==> src/rtl/bp_pht_sched.sv <==
// PHT port scheduler: arbitrates fetch lookups against queued branch updates
// and keeps the speculative and committed global history registers.
module bp_pht_sched #(
    parameter int DEPTH      = 4,
    parameter int GHR_W      = 8,
    parameter int STARVE_MAX = 3
) (
    input  logic             i_clk,
    input  logic             i_rst_n,
    input  logic             i_lkp_req,
    input  logic [31:0]      i_lkp_pc,
    output logic             o_lkp_gnt,
    output logic [GHR_W-1:0] o_lkp_ghr,
    input  logic             i_spec_valid,
    input  logic             i_spec_taken,
    input  logic             i_res_valid,
    output logic             o_res_ready,
    input  logic [31:0]      i_res_pc,
    input  logic [GHR_W-1:0] i_res_ghr,
    input  logic             i_res_taken,
    input  logic             i_res_bias,
    input  logic             i_res_mispredict,
    output logic [31:0]      o_pht_pc,
    output logic [GHR_W-1:0] o_pht_ghr,
    output logic             o_pht_valid_update,
    output logic             o_pht_actual_taken,
    output logic             o_pht_bias,
    output logic [GHR_W-1:0] o_commit_ghr
);

    localparam int AW = $clog2(DEPTH);
    localparam int SW = $clog2(STARVE_MAX + 1);
    localparam logic [AW:0]   FULL_CNT = DEPTH[AW:0];
    localparam logic [SW-1:0] SMAX     = STARVE_MAX[SW-1:0];

    logic [31:0]      q_pc    [DEPTH];
    logic [GHR_W-1:0] q_ghr   [DEPTH];
    logic             q_taken [DEPTH];
    logic             q_bias  [DEPTH];

    logic [AW-1:0]    wr_ptr;
    logic [AW-1:0]    rd_ptr;
    logic [AW:0]      count;
    logic [SW-1:0]    starve;
    logic [GHR_W-1:0] spec_ghr;
    logic [GHR_W-1:0] commit_ghr;

    logic full;
    logic empty;
    logic force_upd;
    logic upd_issue;
    logic push;

    assign full      = (count == FULL_CNT);
    assign empty     = (count == '0);
    assign force_upd = full || (starve == SMAX);
    assign upd_issue = !empty && (force_upd || !i_lkp_req);
    assign push      = i_res_valid && !full;

    assign o_res_ready  = !full;
    assign o_lkp_gnt    = i_lkp_req && !upd_issue;
    assign o_lkp_ghr    = spec_ghr;
    assign o_commit_ghr = commit_ghr;

    // Idle port presents the lookup fields so the PHT read path stays warm.
    assign o_pht_valid_update = upd_issue;
    assign o_pht_pc           = upd_issue ? q_pc[rd_ptr]    : i_lkp_pc;
    assign o_pht_ghr          = upd_issue ? q_ghr[rd_ptr]   : spec_ghr;
    assign o_pht_actual_taken = upd_issue ? q_taken[rd_ptr] : 1'b0;
    assign o_pht_bias         = upd_issue ? q_bias[rd_ptr]  : 1'b0;

    always_ff @(posedge i_clk) begin
        if (push) begin
            q_pc[wr_ptr]    <= i_res_pc;
            q_ghr[wr_ptr]   <= i_res_ghr;
            q_taken[wr_ptr] <= i_res_taken;
            q_bias[wr_ptr]  <= i_res_bias;
        end
    end

    always_ff @(posedge i_clk or negedge i_rst_n) begin
        if (!i_rst_n) begin
            wr_ptr <= '0;
            rd_ptr <= '0;
            count  <= '0;
        end else begin
            if (push)
                wr_ptr <= wr_ptr + 1'b1;
            if (upd_issue)
                rd_ptr <= rd_ptr + 1'b1;
            if (push && !upd_issue)
                count <= count + 1'b1;
            else if (!push && upd_issue)
                count <= count - 1'b1;
        end
    end

    always_ff @(posedge i_clk or negedge i_rst_n) begin
        if (!i_rst_n)
            starve <= '0;
        else if (upd_issue || empty)
            starve <= '0;
        else if (starve != SMAX)
            starve <= starve + 1'b1;
    end

    // A mispredict rebuilds history from the resolved snapshot and wins
    // over any prediction made in the same cycle.
    always_ff @(posedge i_clk or negedge i_rst_n) begin
        if (!i_rst_n) begin
            spec_ghr   <= '0;
            commit_ghr <= '0;
        end else begin
            if (push && i_res_mispredict)
                spec_ghr <= {i_res_ghr[GHR_W-2:0], i_res_taken};
            else if (i_spec_valid && o_lkp_gnt)
                spec_ghr <= {spec_ghr[GHR_W-2:0], i_spec_taken};
            if (push)
                commit_ghr <= {commit_ghr[GHR_W-2:0], i_res_taken};
        end
    end

endmodule

==> config.mk <==
export PLATFORM = asap7
export DESIGN_NAME = bp_pht_sched
export DESIGN_NICKNAME = d
export VERILOG_FILES = /design/src/rtl/bp_pht_sched.sv
export SDC_FILE = /design/constraint.sdc
export NUM_CORES = 1
export LEC_CHECK = 0
export BUFFER_PORTS_ARGS = -buffer_cell BUFx4_ASAP7_75t_R
export CAP_MARGIN = 10
export CELL_PAD_IN_SITES_DETAIL_PLACEMENT = 2
export CELL_PAD_IN_SITES_GLOBAL_PLACEMENT = 2
export CORE_ASPECT_RATIO = 0.7
export CORE_MARGIN = 2.5
export CORE_UTILIZATION = 38
export CORNER = WC
export CTS_CLUSTER_SIZE = 40
export DETAILED_ROUTE_END_ITERATION = 10
export PLACE_DENSITY_LB_ADDON = 0.12
export SLEW_MARGIN = 10
export SYNTH_ARGS = -nofsm -noshare
export SYNTH_HDL_FRONTEND = slang
export SYNTH_SLANG_ARGS = --single-unit
==> constraint.sdc <==
# times in ps, capacitances in fF
create_clock -name i_clk -period 450 [get_ports i_clk]
set_input_delay 22.5 -clock i_clk [delete_from_list [all_inputs] [get_ports i_clk]]
set_output_delay 22.5 -clock i_clk [all_outputs]
set_load 5 [all_outputs]
# Yosys cells after proc, flatten, opt, wreduce, memory -nomap -nowiden
# Memories as Yosys holds them, arrays and structs flattened.
# Cells that the tools add are included.
# word_totals
elab_cells,49
rom_bits,0
ramBits,168
mem_count,4
reg_bits,25
input_bits,81
latchBits,0
# memory_table
name,words,word_bits,read_ports,rd_ports_with_merged_regs,write_ports,line,source
q_pc,4,32,1,0,1,36,logic [31:0] q_pc [DEPTH];
q_ghr,4,8,1,0,1,37,logic [GHR_W-1:0] q_ghr [DEPTH];
q_bias,4,1,1,0,1,39,logic q_bias [DEPTH];
q_taken,4,1,1,0,1,38,logic q_taken [DEPTH];
# classes
n_lt_le_gt_ge,0
n_bitwise,0
n_div,0
reduce_logical,19
n_mux,12
add_sub_neg,5
multipliers,0
n_eq_ne,3
n_shift,0
# op_table
op,count
$mux W32,1
$mux W8,3
$logic_and A1 B1 Y1,7
$add A2 B1 Y2 const B,3
$mux W3,2
$reduce_bool A2 Y1,3
$logic_not A1 Y1,5
$mux W1,4
$mux W2,2
$add A3 B1 Y3 const B,1
$eq A3 B3 Y1 const B,1
$logic_not A3 Y1,1
$logic_or A1 B1 Y1,3
$sub A3 B1 Y3 const B,1
$eq A2 B2 Y1 const B,1
$ne A2 B2 Y1 const B,1

# Logic depth before layout (Yosys ltp)
# Gate-level depths: netlist of run 1.
# depth
word_depth,9
mapped_depth,7
ltp_nobuf,5

# Worst setup path after synthesis of run 1
# Ideal clock, no wire load.
# synth_path
kind,register to output
startpoint,reg starve[0]
endpoint,out o_pht_pc[24]
slack_ps,42.0
path_stages_with_launch,7
arrival_ps,385.5
path_buffers,1
cell_sequence,DFFASRHQNx1 -> OA21x2 -> AO21x2 -> INVx2 -> BUFx2 -> OA21x2 -> AO21x1
# synth_between
elab_chain_len,5
# synth_lines
item,line,source
"start, declared",44,logic [SW-1:0] starve;
"start signal, assigned",104,starve <= starve + 1'b1;
$eq A2 B2 Y1,56,assign force_upd = full || (starve == SMAX);
$logic_or A1 B1 Y1,56,
$logic_or A1 B1 Y1,57,assign upd_issue = !empty && (force_upd || !i_lkp_req);
$logic_and A1 B1 Y1,57,
$mux W32,67,assign o_pht_pc = upd_issue ? q_pc[rd_ptr] : i_lkp_pc;
"end, declared",23,"output logic [31:0] o_pht_pc,"
# No other way between the ends.

# Worst setup path after layout of run 1
# layout_path
startpoint,reg count[1]
endpoint,out o_pht_ghr[7]
# layout_between
elab_chain_len,5
# layout_lines
item,line,source
"start, declared",43,logic [AW:0] count;
"start signal, assigned",92,count <= count + 1'b1;
"start signal, assigned",94,count <= count - 1'b1;
$eq A3 B3 Y1,54,assign full = (count == FULL_CNT);
$logic_or A1 B1 Y1,56,
$logic_or A1 B1 Y1,57,
$logic_and A1 B1 Y1 *,57,
$mux W8 *,68,assign o_pht_ghr = upd_issue ? q_ghr[rd_ptr] : spec_ghr;
"end, declared",24,"output logic [GHR_W-1:0] o_pht_ghr,"
# Every way passes the cells marked *; elsewhere a longest branch is shown, timed or not.

==> results of run 1 <==
layout by cell type (no fill, tap or decap), types with 3 or more instances in the layout:
master | netlist | routed
BUFx8 | 0 | 3
AND3x1 | 97 | 97
BUFx3 | 13 | 12
DFFHQNx1 | 168 | 168
BUFx5 | 0 | 7
INVx5 | 0 | 3
INVx4 | 0 | 4
BUFx4 | 0 | 101
AO21x1 | 160 | 159
INVx2 | 3 | 3
OA21x2 | 96 | 96
BUFx12f | 0 | 7
BUFx6f | 11 | 56
INVx1 | 157 | 156
OA211x2 | 97 | 97
BUFx2 | 84 | 132
BUFx16f | 0 | 16
OR3x1 | 26 | 26
OR4x1 | 43 | 43
TIEHIx1 | 1 | 25
DFFASRHQNx1 | 25 | 25
XNOR2x2 | 6 | 6
INVx3 | 0 | 5
AOI21x1 | 32 | 32
NAND2x2 | 3 | 3
NAND2x1 | 98 | 98
worst max-delay path: stages (launching register included):
cell and delay (ps):
DFFASRHQNx1 115, AND3x1 41, AO21x2 52, BUFx12f 44
OR3x1 55, OA21x2 30, BUFx4 47
per-stage QoR:
| stage | std cells | hold slack [ps] | utilization (%) | setup WS [ps] |
|---|---|---|---|---|
| floorplan | 1156 | -5.748 | - | 41.99 |
| detailed placement | 1359 | 49.44 | 43.39 | 24.21 |
| global placement | 1359 | 48.35 | 43.39 | 30.61 |
| global route | 1513 | -0.2103 | 48.80 | -93.41 |
| finish | 1513 | 3.505 | 48.80 | -78.68 |
| CTS | 1507 | 0.01263 | 48.34 | -80.00 |
power groups by stage:
stage	logic, W	registers (W)	clock network (W)
global placement	0.00143	0.000854	0
detailed placement	0.00144	0.000858	0
floorplan	0.00114	0.000845	0
finish	0.00158	0.000844	0.000401
CTS	0.00154	0.000846	0.000405
global route	0.00166	0.000854	0.000417
flip-flops by register name, summed over array words and instances (netlist names):
name          flops
o_lkp_ghr         8
rd_ptr            2
starve            2
wr_ptr            2
q_ghr            32
count             3
o_commit_ghr      8
q_taken           4
q_pc            128
q_bias            4
layout make-up:
cell class | count | area share [%]
Tap cell | 116 | 1.938
Multi-Input combinational cell | 670 | 37.52
Inverter | 160 | 4.059
Clock inverter | 11 | 0.5346
Timing Repair Buffer | 317 | 18.35
Sequential cell | 193 | 33.49
Tie cell | 25 | 0.6265
Clock buffer | 21 | 3.475
cells by family after synthesis:
logic type	after synthesis	synth area share [%]
AOI/OAI and AO/OA	391	28.42
other	1	0.03127
xor gates and xnor gates	6	0.6879
and+or+nand+nor	273	17.70
DFF	193	41.79
buffers and inverters	268	11.37
final timing paths:
kind,startpoint,cells after the start,slack [ps],end
max in group asynchronous,i_rst_n,4,373,o_lkp_ghr[3]
min in group asynchronous,i_rst_n,4,15,o_commit_ghr[3]
worst min-delay path,i_res_pc[14],4,4,q_pc[2][14]
worst max-delay path,count[1],6,-79,o_pht_ghr[7]
worst max register to register,count[0],6,16,q_pc[3][21]
worst min register to register,q_pc[1][3],2,97,q_pc[1][3]
routing by layer:
metal,GRT usage (%),vias up
M4,2.657,133
M2,18.60,6407
M5,2.177,4
M1,-,4319
M3,16.12,438
M6,0,0
M7,0,-
repair_timing:
item	in CTS	in global routing
hold endpoints to repair	206	2
resized for setup	80	45
setup endpoints to repair	44	50
hold buffers	108	1
pin swaps	3	1
setup buffers	8	6
==> flow_summary.json, run 1 <==
{
  "outcome": "finished, violations left",
  "failed_checks": "setup timing",
  "postRouteAntennaNets": 0,
  "report.final.setup_viol": 43,
  "largest_net_degree_at_the_start_of_global_routing": 43,
  "die-width_um": 27.93,
  "n_antenna_cell": 0,
  "synth-seq-cells": 193,
  "final_worst_slack_ps": -78.68,
  "place.gp.congestion": 0.5262,
  "synth_area_leader_cell": "DFFHQNx1",
  "dr.pass1.iters": 4,
  "via_count": 11301,
  "synth.cell_area_um2": 139.9,
  "netlist-cell-type-count": 27,
  "final_clock_period_utilization_by_the_worst_path_pct": 117.5,
  "route.layer.m2.wl_mm": 1.762,
  "maxCapViolCount": 0,
  "netlist_top_cells_count": "DFFHQNx1, AO21x1, INVx1",
  "ctsHtreeMaxLevel": 4,
  "timing_worst_slew_pin_value_ps": 221.6,
  "wl_m4_um": 274,
  "multiInputGateArea_um2": 65.49,
  "design.die.area_um2": 588.0,
  "ys.flop_type": "DFFHQNx1",
  "routed-wl-m3_mm": 1.884,
  "timing.critical_path.from_type": "flop",
  "timing.critical_path.required_ps": 428,
  "final_hold_vio_count": 0,
  "final_max_tran_viols": 0,
  "yosys.area.top_type_share_pct": 35.02,
  "proportion_of_synthesized_flip_flops_having_asynchronous_set_or_reset_pct": 12.95,
  "share_clk_of_total_power_pct": 14.2,
  "numCtsBuffers": 17,
  "drt_drc_violations_left": 0,
  "dp.final_hpwl_mm": 2.582,
  "syn2layout_area_growth_pct": 24.77,
  "clock_tree_from_tritoncts": "done",
  "clockBufferDepth": 2,
  "nNetsFinal": 1465,
  "floorplan.die.height_um": 21.05,
  "synthesis.yosys.warnings": 1,
  "cp_endpoint_kind": "output pin",
  "via_count_of_the_first_global_routing_pass": 10803,
  "layout_cell_share_with_drive_strength_beyond_1_pct": 40.23,
  "via_per_inst": 7.469,
  "tritoncts_num_sinks": 193,
  "hp-class": "input port to flop",
  "leakage_nw": 2069,
  "p_int_w": 0.001776,
  "numPortBuffers": 141,
  "globalRouteTotalUtil_pct": 8.147,
  "final_design_instance_area_without_fill_um2": 174.6,
  "syn_area_per_cell_um2": 0.1236,
  "detailedRoute.firstIterationViolations": 226,
  "grt.overflow.total": 0,
  "clk-insertion-delay-late_ps": 115,
  "cts.root.buffer_cell": "BUFx8",
  "critical_path.max_fanout": 41,
  "power.sequential.fraction_pct": 29.9,
  "finalWirelength_mm": 4.078,
  "seq_area_um2": 58.47,
  "ioPinCount": 142,
  "synthCells": 1132,
  "timing.final.crit_period_ps": 528.7,
  "max-slew-margin-rel_pct": 30.76,
  "initial_cell_density_of_the_core_pct": 39.11,
  "n_fill_cell": 2389,
  "routedWlPerCell_um": 2.695,
  "core-area_um2": 357.7,
  "combinational_fraction_of_design_power_pct": 55.9,
  "netSwitchingPower_w": 0.001045,
  "total_power_w": 0.002823,
  "synth.yosys.seq_area_share_pct": 41.79,
  "yosys-top-cells-area": "DFFHQNx1, AO21x1, OA211x2",
  "p_sw_share_pct": 37.01,
  "arrival_ps": 506,
  "cellPowerDensity_nw_per_um2": 16170,
  "global_route_wire_length_before_repair_mm": 6.059,
  "placed_cell_area_um2": 155.2,
  "worst_setup_hold_path_clk_slew_ps": 20,
  "fin_skew_ps": 8.944,
  "synthMostInstantiatedCell": "DFFHQNx1",
  "setup_repair_after_global_routing_missed_its_margin": "yes",
  "crit_type": "flop to output pin",
  "setup-tns-final_ps": -2771,
  "num_rows": 58,
  "achievable-frequency_mhz": 1892,
  "ir_drop_mv": 4.735
}
Note: power is estimated with default switching activity, not from simulation.
==> run 2: changes to the inputs <==
--- a/config.mk
+++ b/config.mk
@@ -5,7 +5,8 @@
 export SDC_FILE = /design/constraint.sdc
 export NUM_CORES = 1
 export LEC_CHECK = 0
-export BUFFER_PORTS_ARGS = -buffer_cell BUFx4_ASAP7_75t_R
+export ABC_CLOCK_PERIOD_IN_PS = 450
+export BUFFER_PORTS_ARGS = -buffer_cell BUFx2_ASAP7_75t_R
 export CAP_MARGIN = 10
 export CELL_PAD_IN_SITES_DETAIL_PLACEMENT = 2
 export CELL_PAD_IN_SITES_GLOBAL_PLACEMENT = 2
==> flow_summary.json, run 2 (synthesized netlist as in run 1, its figures left out) <==
{
  "floorplan.die.height_um": 21.05,
  "cp_endpoint_kind": "output pin",
  "critical_path.max_fanout": 15,
  "max-slew-margin-rel_pct": 36.36,
  "wl_m4_um": 274,
  "timing_worst_slew_pin_value_ps": 203.6,
  "tritoncts_num_sinks": 193,
  "final_hold_vio_count": 0,
  "largest_net_degree_at_the_start_of_global_routing": 54,
  "placement_setup_slack_ps": 24.16,
  "grt.m2_usage_pct": 19.01,
  "routed-wl-m3_mm": 1.921,
  "achievable-frequency_mhz": 1924,
  "critical_path.reg2reg.startpoint": "count[0]",
  "design.die.area_um2": 588.0,
  "numPortBuffers": 141,
  "n_antenna_cell": 0,
  "setup_repair_after_global_routing_missed_its_margin": "yes",
  "leakage_nw": 1992,
  "combinational_fraction_of_design_power_pct": 55.1,
  "share_clk_of_total_power_pct": 14.5,
  "layout_top_registers": "q_pc (128), q_ghr (32)",
  "grt.overflow.total": 0,
  "setup_slack_on_the_worst_flop_to_flop_path_ps": 13,
  "ir_drop_mv": 5.331,
  "largest_register_ffs": 128,
  "worst_hold_path.endpoint": "q_ghr[3][1]",
  "finalWirelength_mm": 4.126,
  "timing.final.crit_period_ps": 519.7,
  "worst-r2r-cell-count": 7,
  "routedWlPerCell_um": 2.713,
  "setup-tns-final_ps": -2497,
  "cellPowerDensity_nw_per_um2": 16200,
  "hold_path_depth": 4,
  "dr.pass1.iters": 3,
  "grt_busiest_layer": "M2",
  "via_per_inst": 7.389,
  "nNetsFinal": 1473,
  "m3_global_route_usage_pct": 16.35,
  "final_worst_slack_ps": -69.75,
  "regMostFlops": "q_pc",
  "place.gp.congestion": 0.5376,
  "timing.critical_path.from_type": "flop",
  "failed_checks": "setup timing",
  "final_clock_period_utilization_by_the_worst_path_pct": 115.5,
  "initial_cell_density_of_the_core_pct": 39.11,
  "detailedRoute.firstIterationViolations": 163,
  "hp-class": "input port to flop",
  "crit_type": "flop to output pin",
  "cts.root.buffer_cell": "BUFx8",
  "arrival_ps": 497,
  "via_count_of_the_first_global_routing_pass": 10776,
  "worstReg2RegEnd": "q_pc[0][20]",
  "ctsHtreeMaxLevel": 4,
  "num_rows": 58,
  "fin_skew_ps": 9.384,
  "global_route_wire_length_before_repair_mm": 6.125,
  "numCtsBuffers": 17,
  "core-area_um2": 357.7,
  "outcome": "finished, violations left",
  "mostFrequentLayoutCell": "BUFx2",
  "maxCapViolCount": 0,
  "postRouteAntennaNets": 0,
  "final_max_tran_viols": 0,
  "setup.worst_path.start": "count[1]",
  "mostFrequentLayoutCells": "BUFx2, DFFHQNx1, AO21x1, INVx1",
  "timing.critical_path.required_ps": 428,
  "power.sequential.fraction_pct": 30.4,
  "clk-insertion-delay-late_ps": 115,
  "die-width_um": 27.93,
  "ioPinCount": 142,
  "clock_tree_from_tritoncts": "done",
  "fraction_of_m4_tracks_used_by_global_routing_pct": 2.496,
  "dp.final_hpwl_mm": 2.692,
  "syn2layout_area_growth_pct": 22.57,
  "route.layer.m2.wl_mm": 1.779,
  "drt_drc_violations_left": 0,
  "clockBufferDepth": 2,
  "p_sw_share_pct": 37.50,
  "netSwitchingPower_w": 0.001042,
  "report.final.setup_viol": 43,
  "worst_setup_hold_path_clk_slew_ps": 23,
  "via_count": 11239,
  "p_int_w": 0.001735,
  "layout_cell_share_with_drive_strength_beyond_1_pct": 40.85,
  "worstHoldStart": "i_res_ghr[1]",
  "globalRouteTotalUtil_pct": 8.229
}
run 2: worst max-delay path by stage:
stage | end | cells past startpoint
after global placement | q_pc[0][23] | 6
final | o_pht_pc[22] | 7
after detailed placement | o_pht_ghr[7] | 5
after floorplan | o_pht_pc[24] | 6
after CTS | o_pht_pc[16] | 7
after global routing | o_pht_pc[22] | 7
run 2: per-layer routing:
| metal | up-vias | part of all wire [%] |
|---|---|---|
| M2 | 6349 | 43 |
| M4 | 123 | 6.6 |
| M6 | 0 | 0 |
| M5 | 4 | 3.6 |
| M1 | 4335 | - |
| M7 | - | 0 |
| M3 | 428 | 47 |
run 2: metrics by stage:
stage	instances	power, W	utilization (%)	area [µm²]	hold slack, ps
final	1521	0.002779	47.94	171.5	4.000
after global routing	1521	0.002884	47.94	171.5	0.08751
after CTS	1513	0.002776	47.55	170.1	0.2310
after detailed placement	1362	0.002246	42.36	151.5	62.64
after global placement	1362	0.002234	42.36	151.5	61.40
after floorplan	1156	0.001984	-	140.9	-5.748
run 2: what timing repair did:
| action | 4_1_cts | 5_1_grt |
|---|---|---|
| setup endpoints to repair | 44 | 76 |
| resized for setup | 100 | 12 |
| pin swaps | 1 | 1 |
| hold buffers | 113 | 3 |
| hold endpoints to repair | 205 | 3 |
| gates cloned | 0 | 3 |
| setup buffers | 6 | 5 |
run 2: final cells by class:
cell class | instances | area [µm²]
tie | 25 | 1.094
fill | 2404 | 186.2
inverter | 160 | 7.086
tap | 116 | 3.383
timing repair buffer | 325 | 28.61
multi-input combinational | 670 | 65.79
clock buffer | 22 | 6.197
clock inverter | 10 | 0.8602
sequential | 193 | 58.47
run 2: critical path, stage by stage (launching register included):
cell and delay [ps]:
DFFASRHQNx1 114, AND3x1 40, AO21x2 52, INVx4 30, BUFx12f 37, OA21x2 42, AO21x1 27, BUFx3 35
run 2: power groups by stage:
stage          Combinational (W)  Clock, W  Sequential (W)
5_1_grt                  0.00161  0.000422        0.000855
3_3_place_gp             0.00138         0        0.000855
3_5_place_dp             0.00139         0        0.000857
2_1_floorplan            0.00114         0        0.000845
4_1_cts                  0.00152  0.000408        0.000846
6_report                 0.00153  0.000403        0.000845
==> run 3: changes to the inputs <==
--- a/config.mk
+++ b/config.mk
@@ -17,6 +17,7 @@
 export CTS_CLUSTER_SIZE = 40
 export DETAILED_ROUTE_END_ITERATION = 10
 export PLACE_DENSITY_LB_ADDON = 0.12
+export SETUP_SLACK_MARGIN = 2.0
 export SLEW_MARGIN = 10
 export SYNTH_ARGS = -nofsm -noshare
 export SYNTH_HDL_FRONTEND = slang
==> flow_summary.json, run 3 (synthesized netlist as in run 1, its figures left out) <==
{
  "outcome": "finished, violations left",
  "failed_checks": "setup timing",
  "nNetsFinal": 1473,
  "ir_drop_mv": 5.346,
  "detailedRoute.firstIterationViolations": 170,
  "report.final.setup_viol": 43,
  "maxCapViolCount": 0,
  "via_count": 11236,
  "global_route_wire_length_before_repair_mm": 6.125,
  "globalRouteTotalUtil_pct": 8.229,
  "layoutNonFillerInstCount": 1521,
  "timing_worst_slew_pin_value_ps": 203.4,
  "max-slew-margin-rel_pct": 36.44,
  "core-area_um2": 357.7,
  "seq_area_um2": 58.47,
  "largest_register_ffs": 128,
  "clock_tree_from_tritoncts": "done",
  "cp_endpoint_kind": "output pin",
  "syn2layout_area_growth_pct": 22.60,
  "layout_top_registers": "q_pc (128), q_ghr (32)",
  "floorplan.die.height_um": 21.05,
  "n_fill_cell": 2404,
  "cellPowerDensity_nw_per_um2": 16210,
  "grt.overflow.total": 0,
  "clockBufferDepth": 2,
  "mostFrequentLayoutCell": "BUFx2",
  "via_count_of_the_first_global_routing_pass": 10776,
  "design.die.area_um2": 588.0,
  "n_antenna_cell": 0,
  "regMostFlops": "q_pc",
  "numCtsBuffers": 17,
  "holdWs_ps": 3.931,
  "crit_buf_inv": 3,
  "num_rows": 58,
  "final_hold_vio_count": 0,
  "cts.root.buffer_cell": "BUFx8",
  "setup_repair_after_global_routing_missed_its_margin": "yes",
  "final_clock_period_utilization_by_the_worst_path_pct": 115.3,
  "layout_cell_share_with_drive_strength_beyond_1_pct": 40.85,
  "fin_skew_ps": 9.134,
  "routedWlPerCell_um": 2.715,
  "multiInputGateArea_um2": 65.79,
  "ctsHtreeMaxLevel": 4,
  "wl_m4_um": 272,
  "achievable-frequency_mhz": 1927,
  "leakage_nw": 1993,
  "timing.final.crit_period_ps": 519.1,
  "largest_net_degree_at_the_start_of_global_routing": 54,
  "critPathMaxStageDelay_ps": 114,
  "critical-path-top-delay-family": "compound AO/OA/AOI/OAI gates",
  "initial_cell_density_of_the_core_pct": 39.11,
  "hp-class": "input port to flop",
  "mostFrequentLayoutCells": "BUFx2, DFFHQNx1, AO21x1, INVx1",
  "numPortBuffers": 141,
  "timing.critical_path.required_ps": 428,
  "clk-insertion-delay-late_ps": 115,
  "routed-wl-m3_mm": 1.924,
  "dr.pass1.iters": 3,
  "place_inst": 1362,
  "final_worst_slack_ps": -69.07,
  "die-width_um": 27.93,
  "crit_type": "flop to output pin",
  "arrival_ps": 497,
  "postRouteAntennaNets": 0,
  "finalWirelength_mm": 4.129,
  "ioPinCount": 142,
  "route.layer.m2.wl_mm": 1.783,
  "timing.critical_path.from_type": "flop",
  "final_max_tran_viols": 0,
  "drt_drc_violations_left": 0,
  "critical_path.cell_chain": "AND3x1 -> AO21x2 -> INVx4 -> BUFx12f -> OA21x2 -> AO21x1 -> BUFx3",
  "critPathSlowestCell": "DFFASRHQNx1",
  "via_per_inst": 7.387,
  "worst_setup_hold_path_clk_slew_ps": 23,
  "place.gp.congestion": 0.5376,
  "tritoncts_num_sinks": 193,
  "critical_path.max_fanout": 15,
  "dp.final_hpwl_mm": 2.692
}
## run 3: changes by cell type in the layout (fill, tap and decap cells not counted)
| cell | before | now |
|---|---|---|
| BUFx3 | 47 | 46 |
| BUFx4f | 5 | 6 |
## run 3: cell type report
type	count	share of cell area (%)
inverter	160	4.132
multi-input combinational	670	38.36
timing repair buffer	325	16.70
tap	116	1.972
sequential	193	34.09
tie	25	0.6376
clock buffer	22	3.613
clock inverter	10	0.5016
## run 3: timing repair
action / CTS / global route
setup buffers: 6 / 5
hold buffers: 113 / 3
pin swaps: 1 / 2
endpoints found under the setup margin: 44 / 90
resized for setup: 100 / 13
cloned: 0 / 3
endpoints found under the hold margin: 205 / 3
## run 3: report_power, final
| group | internal, W | switching [W] |
|---|---|---|
| Clock | 0.000238 | 0.000165 |
| Sequential | 0.000745 | 0.0000991 |
| Combinational | 0.000752 | 0.000779 |
## run 3: final timing paths
check / start / endpoint / slack [ps] / depth (start not counted)
max: count[1] / o_pht_pc[22] / -69 / 7
min: i_res_ghr[1] / q_ghr[3][1] / 4 / 4
min reg2reg: q_pc[1][8] / q_pc[1][8] / 97 / 2
min in group asynchronous: i_rst_n / o_commit_ghr[3] / 12 / 4
max in group asynchronous: i_rst_n / o_lkp_ghr[7] / 378 / 4
max reg2reg: count[0] / q_pc[3][13] / 16 / 6
## run 3: per-stage QoR
stage	utilization [%]	setup slack, ps	TNS [ps]	instance area, µm²	total power, W
floorplan	-	41.99	0	140.9	0.001984
global placement	42.36	29.09	0	151.5	0.002234
detailed placement	42.36	24.16	0	151.5	0.002246
CTS	47.55	-64.72	-2437	170.1	0.002776
global route	47.95	-85.56	-3233	171.5	0.002885
finish	47.95	-69.07	-2501	171.5	0.002780
## run 3: worst reg2reg max path, stage by stage (launching register included)
cell and delay [ps]:
DFFASRHQNx1 112, BUFx2 58, AND2x4 42, AO21x2 47, BUFx4 68, OR4x1 66
OA21x2 30
## run 3: routing by layer
layer | vias to the layer above | track usage [%] | part of all wire [%]
M1 | 4335 | - | -
M2 | 6350 | 19.01 | 43
M3 | 425 | 16.35 | 47
M4 | 122 | 2.496 | 6.6
M5 | 4 | 2.032 | 3.6
M6 | 0 | 0 | 0
M7 | - | 0 | 0
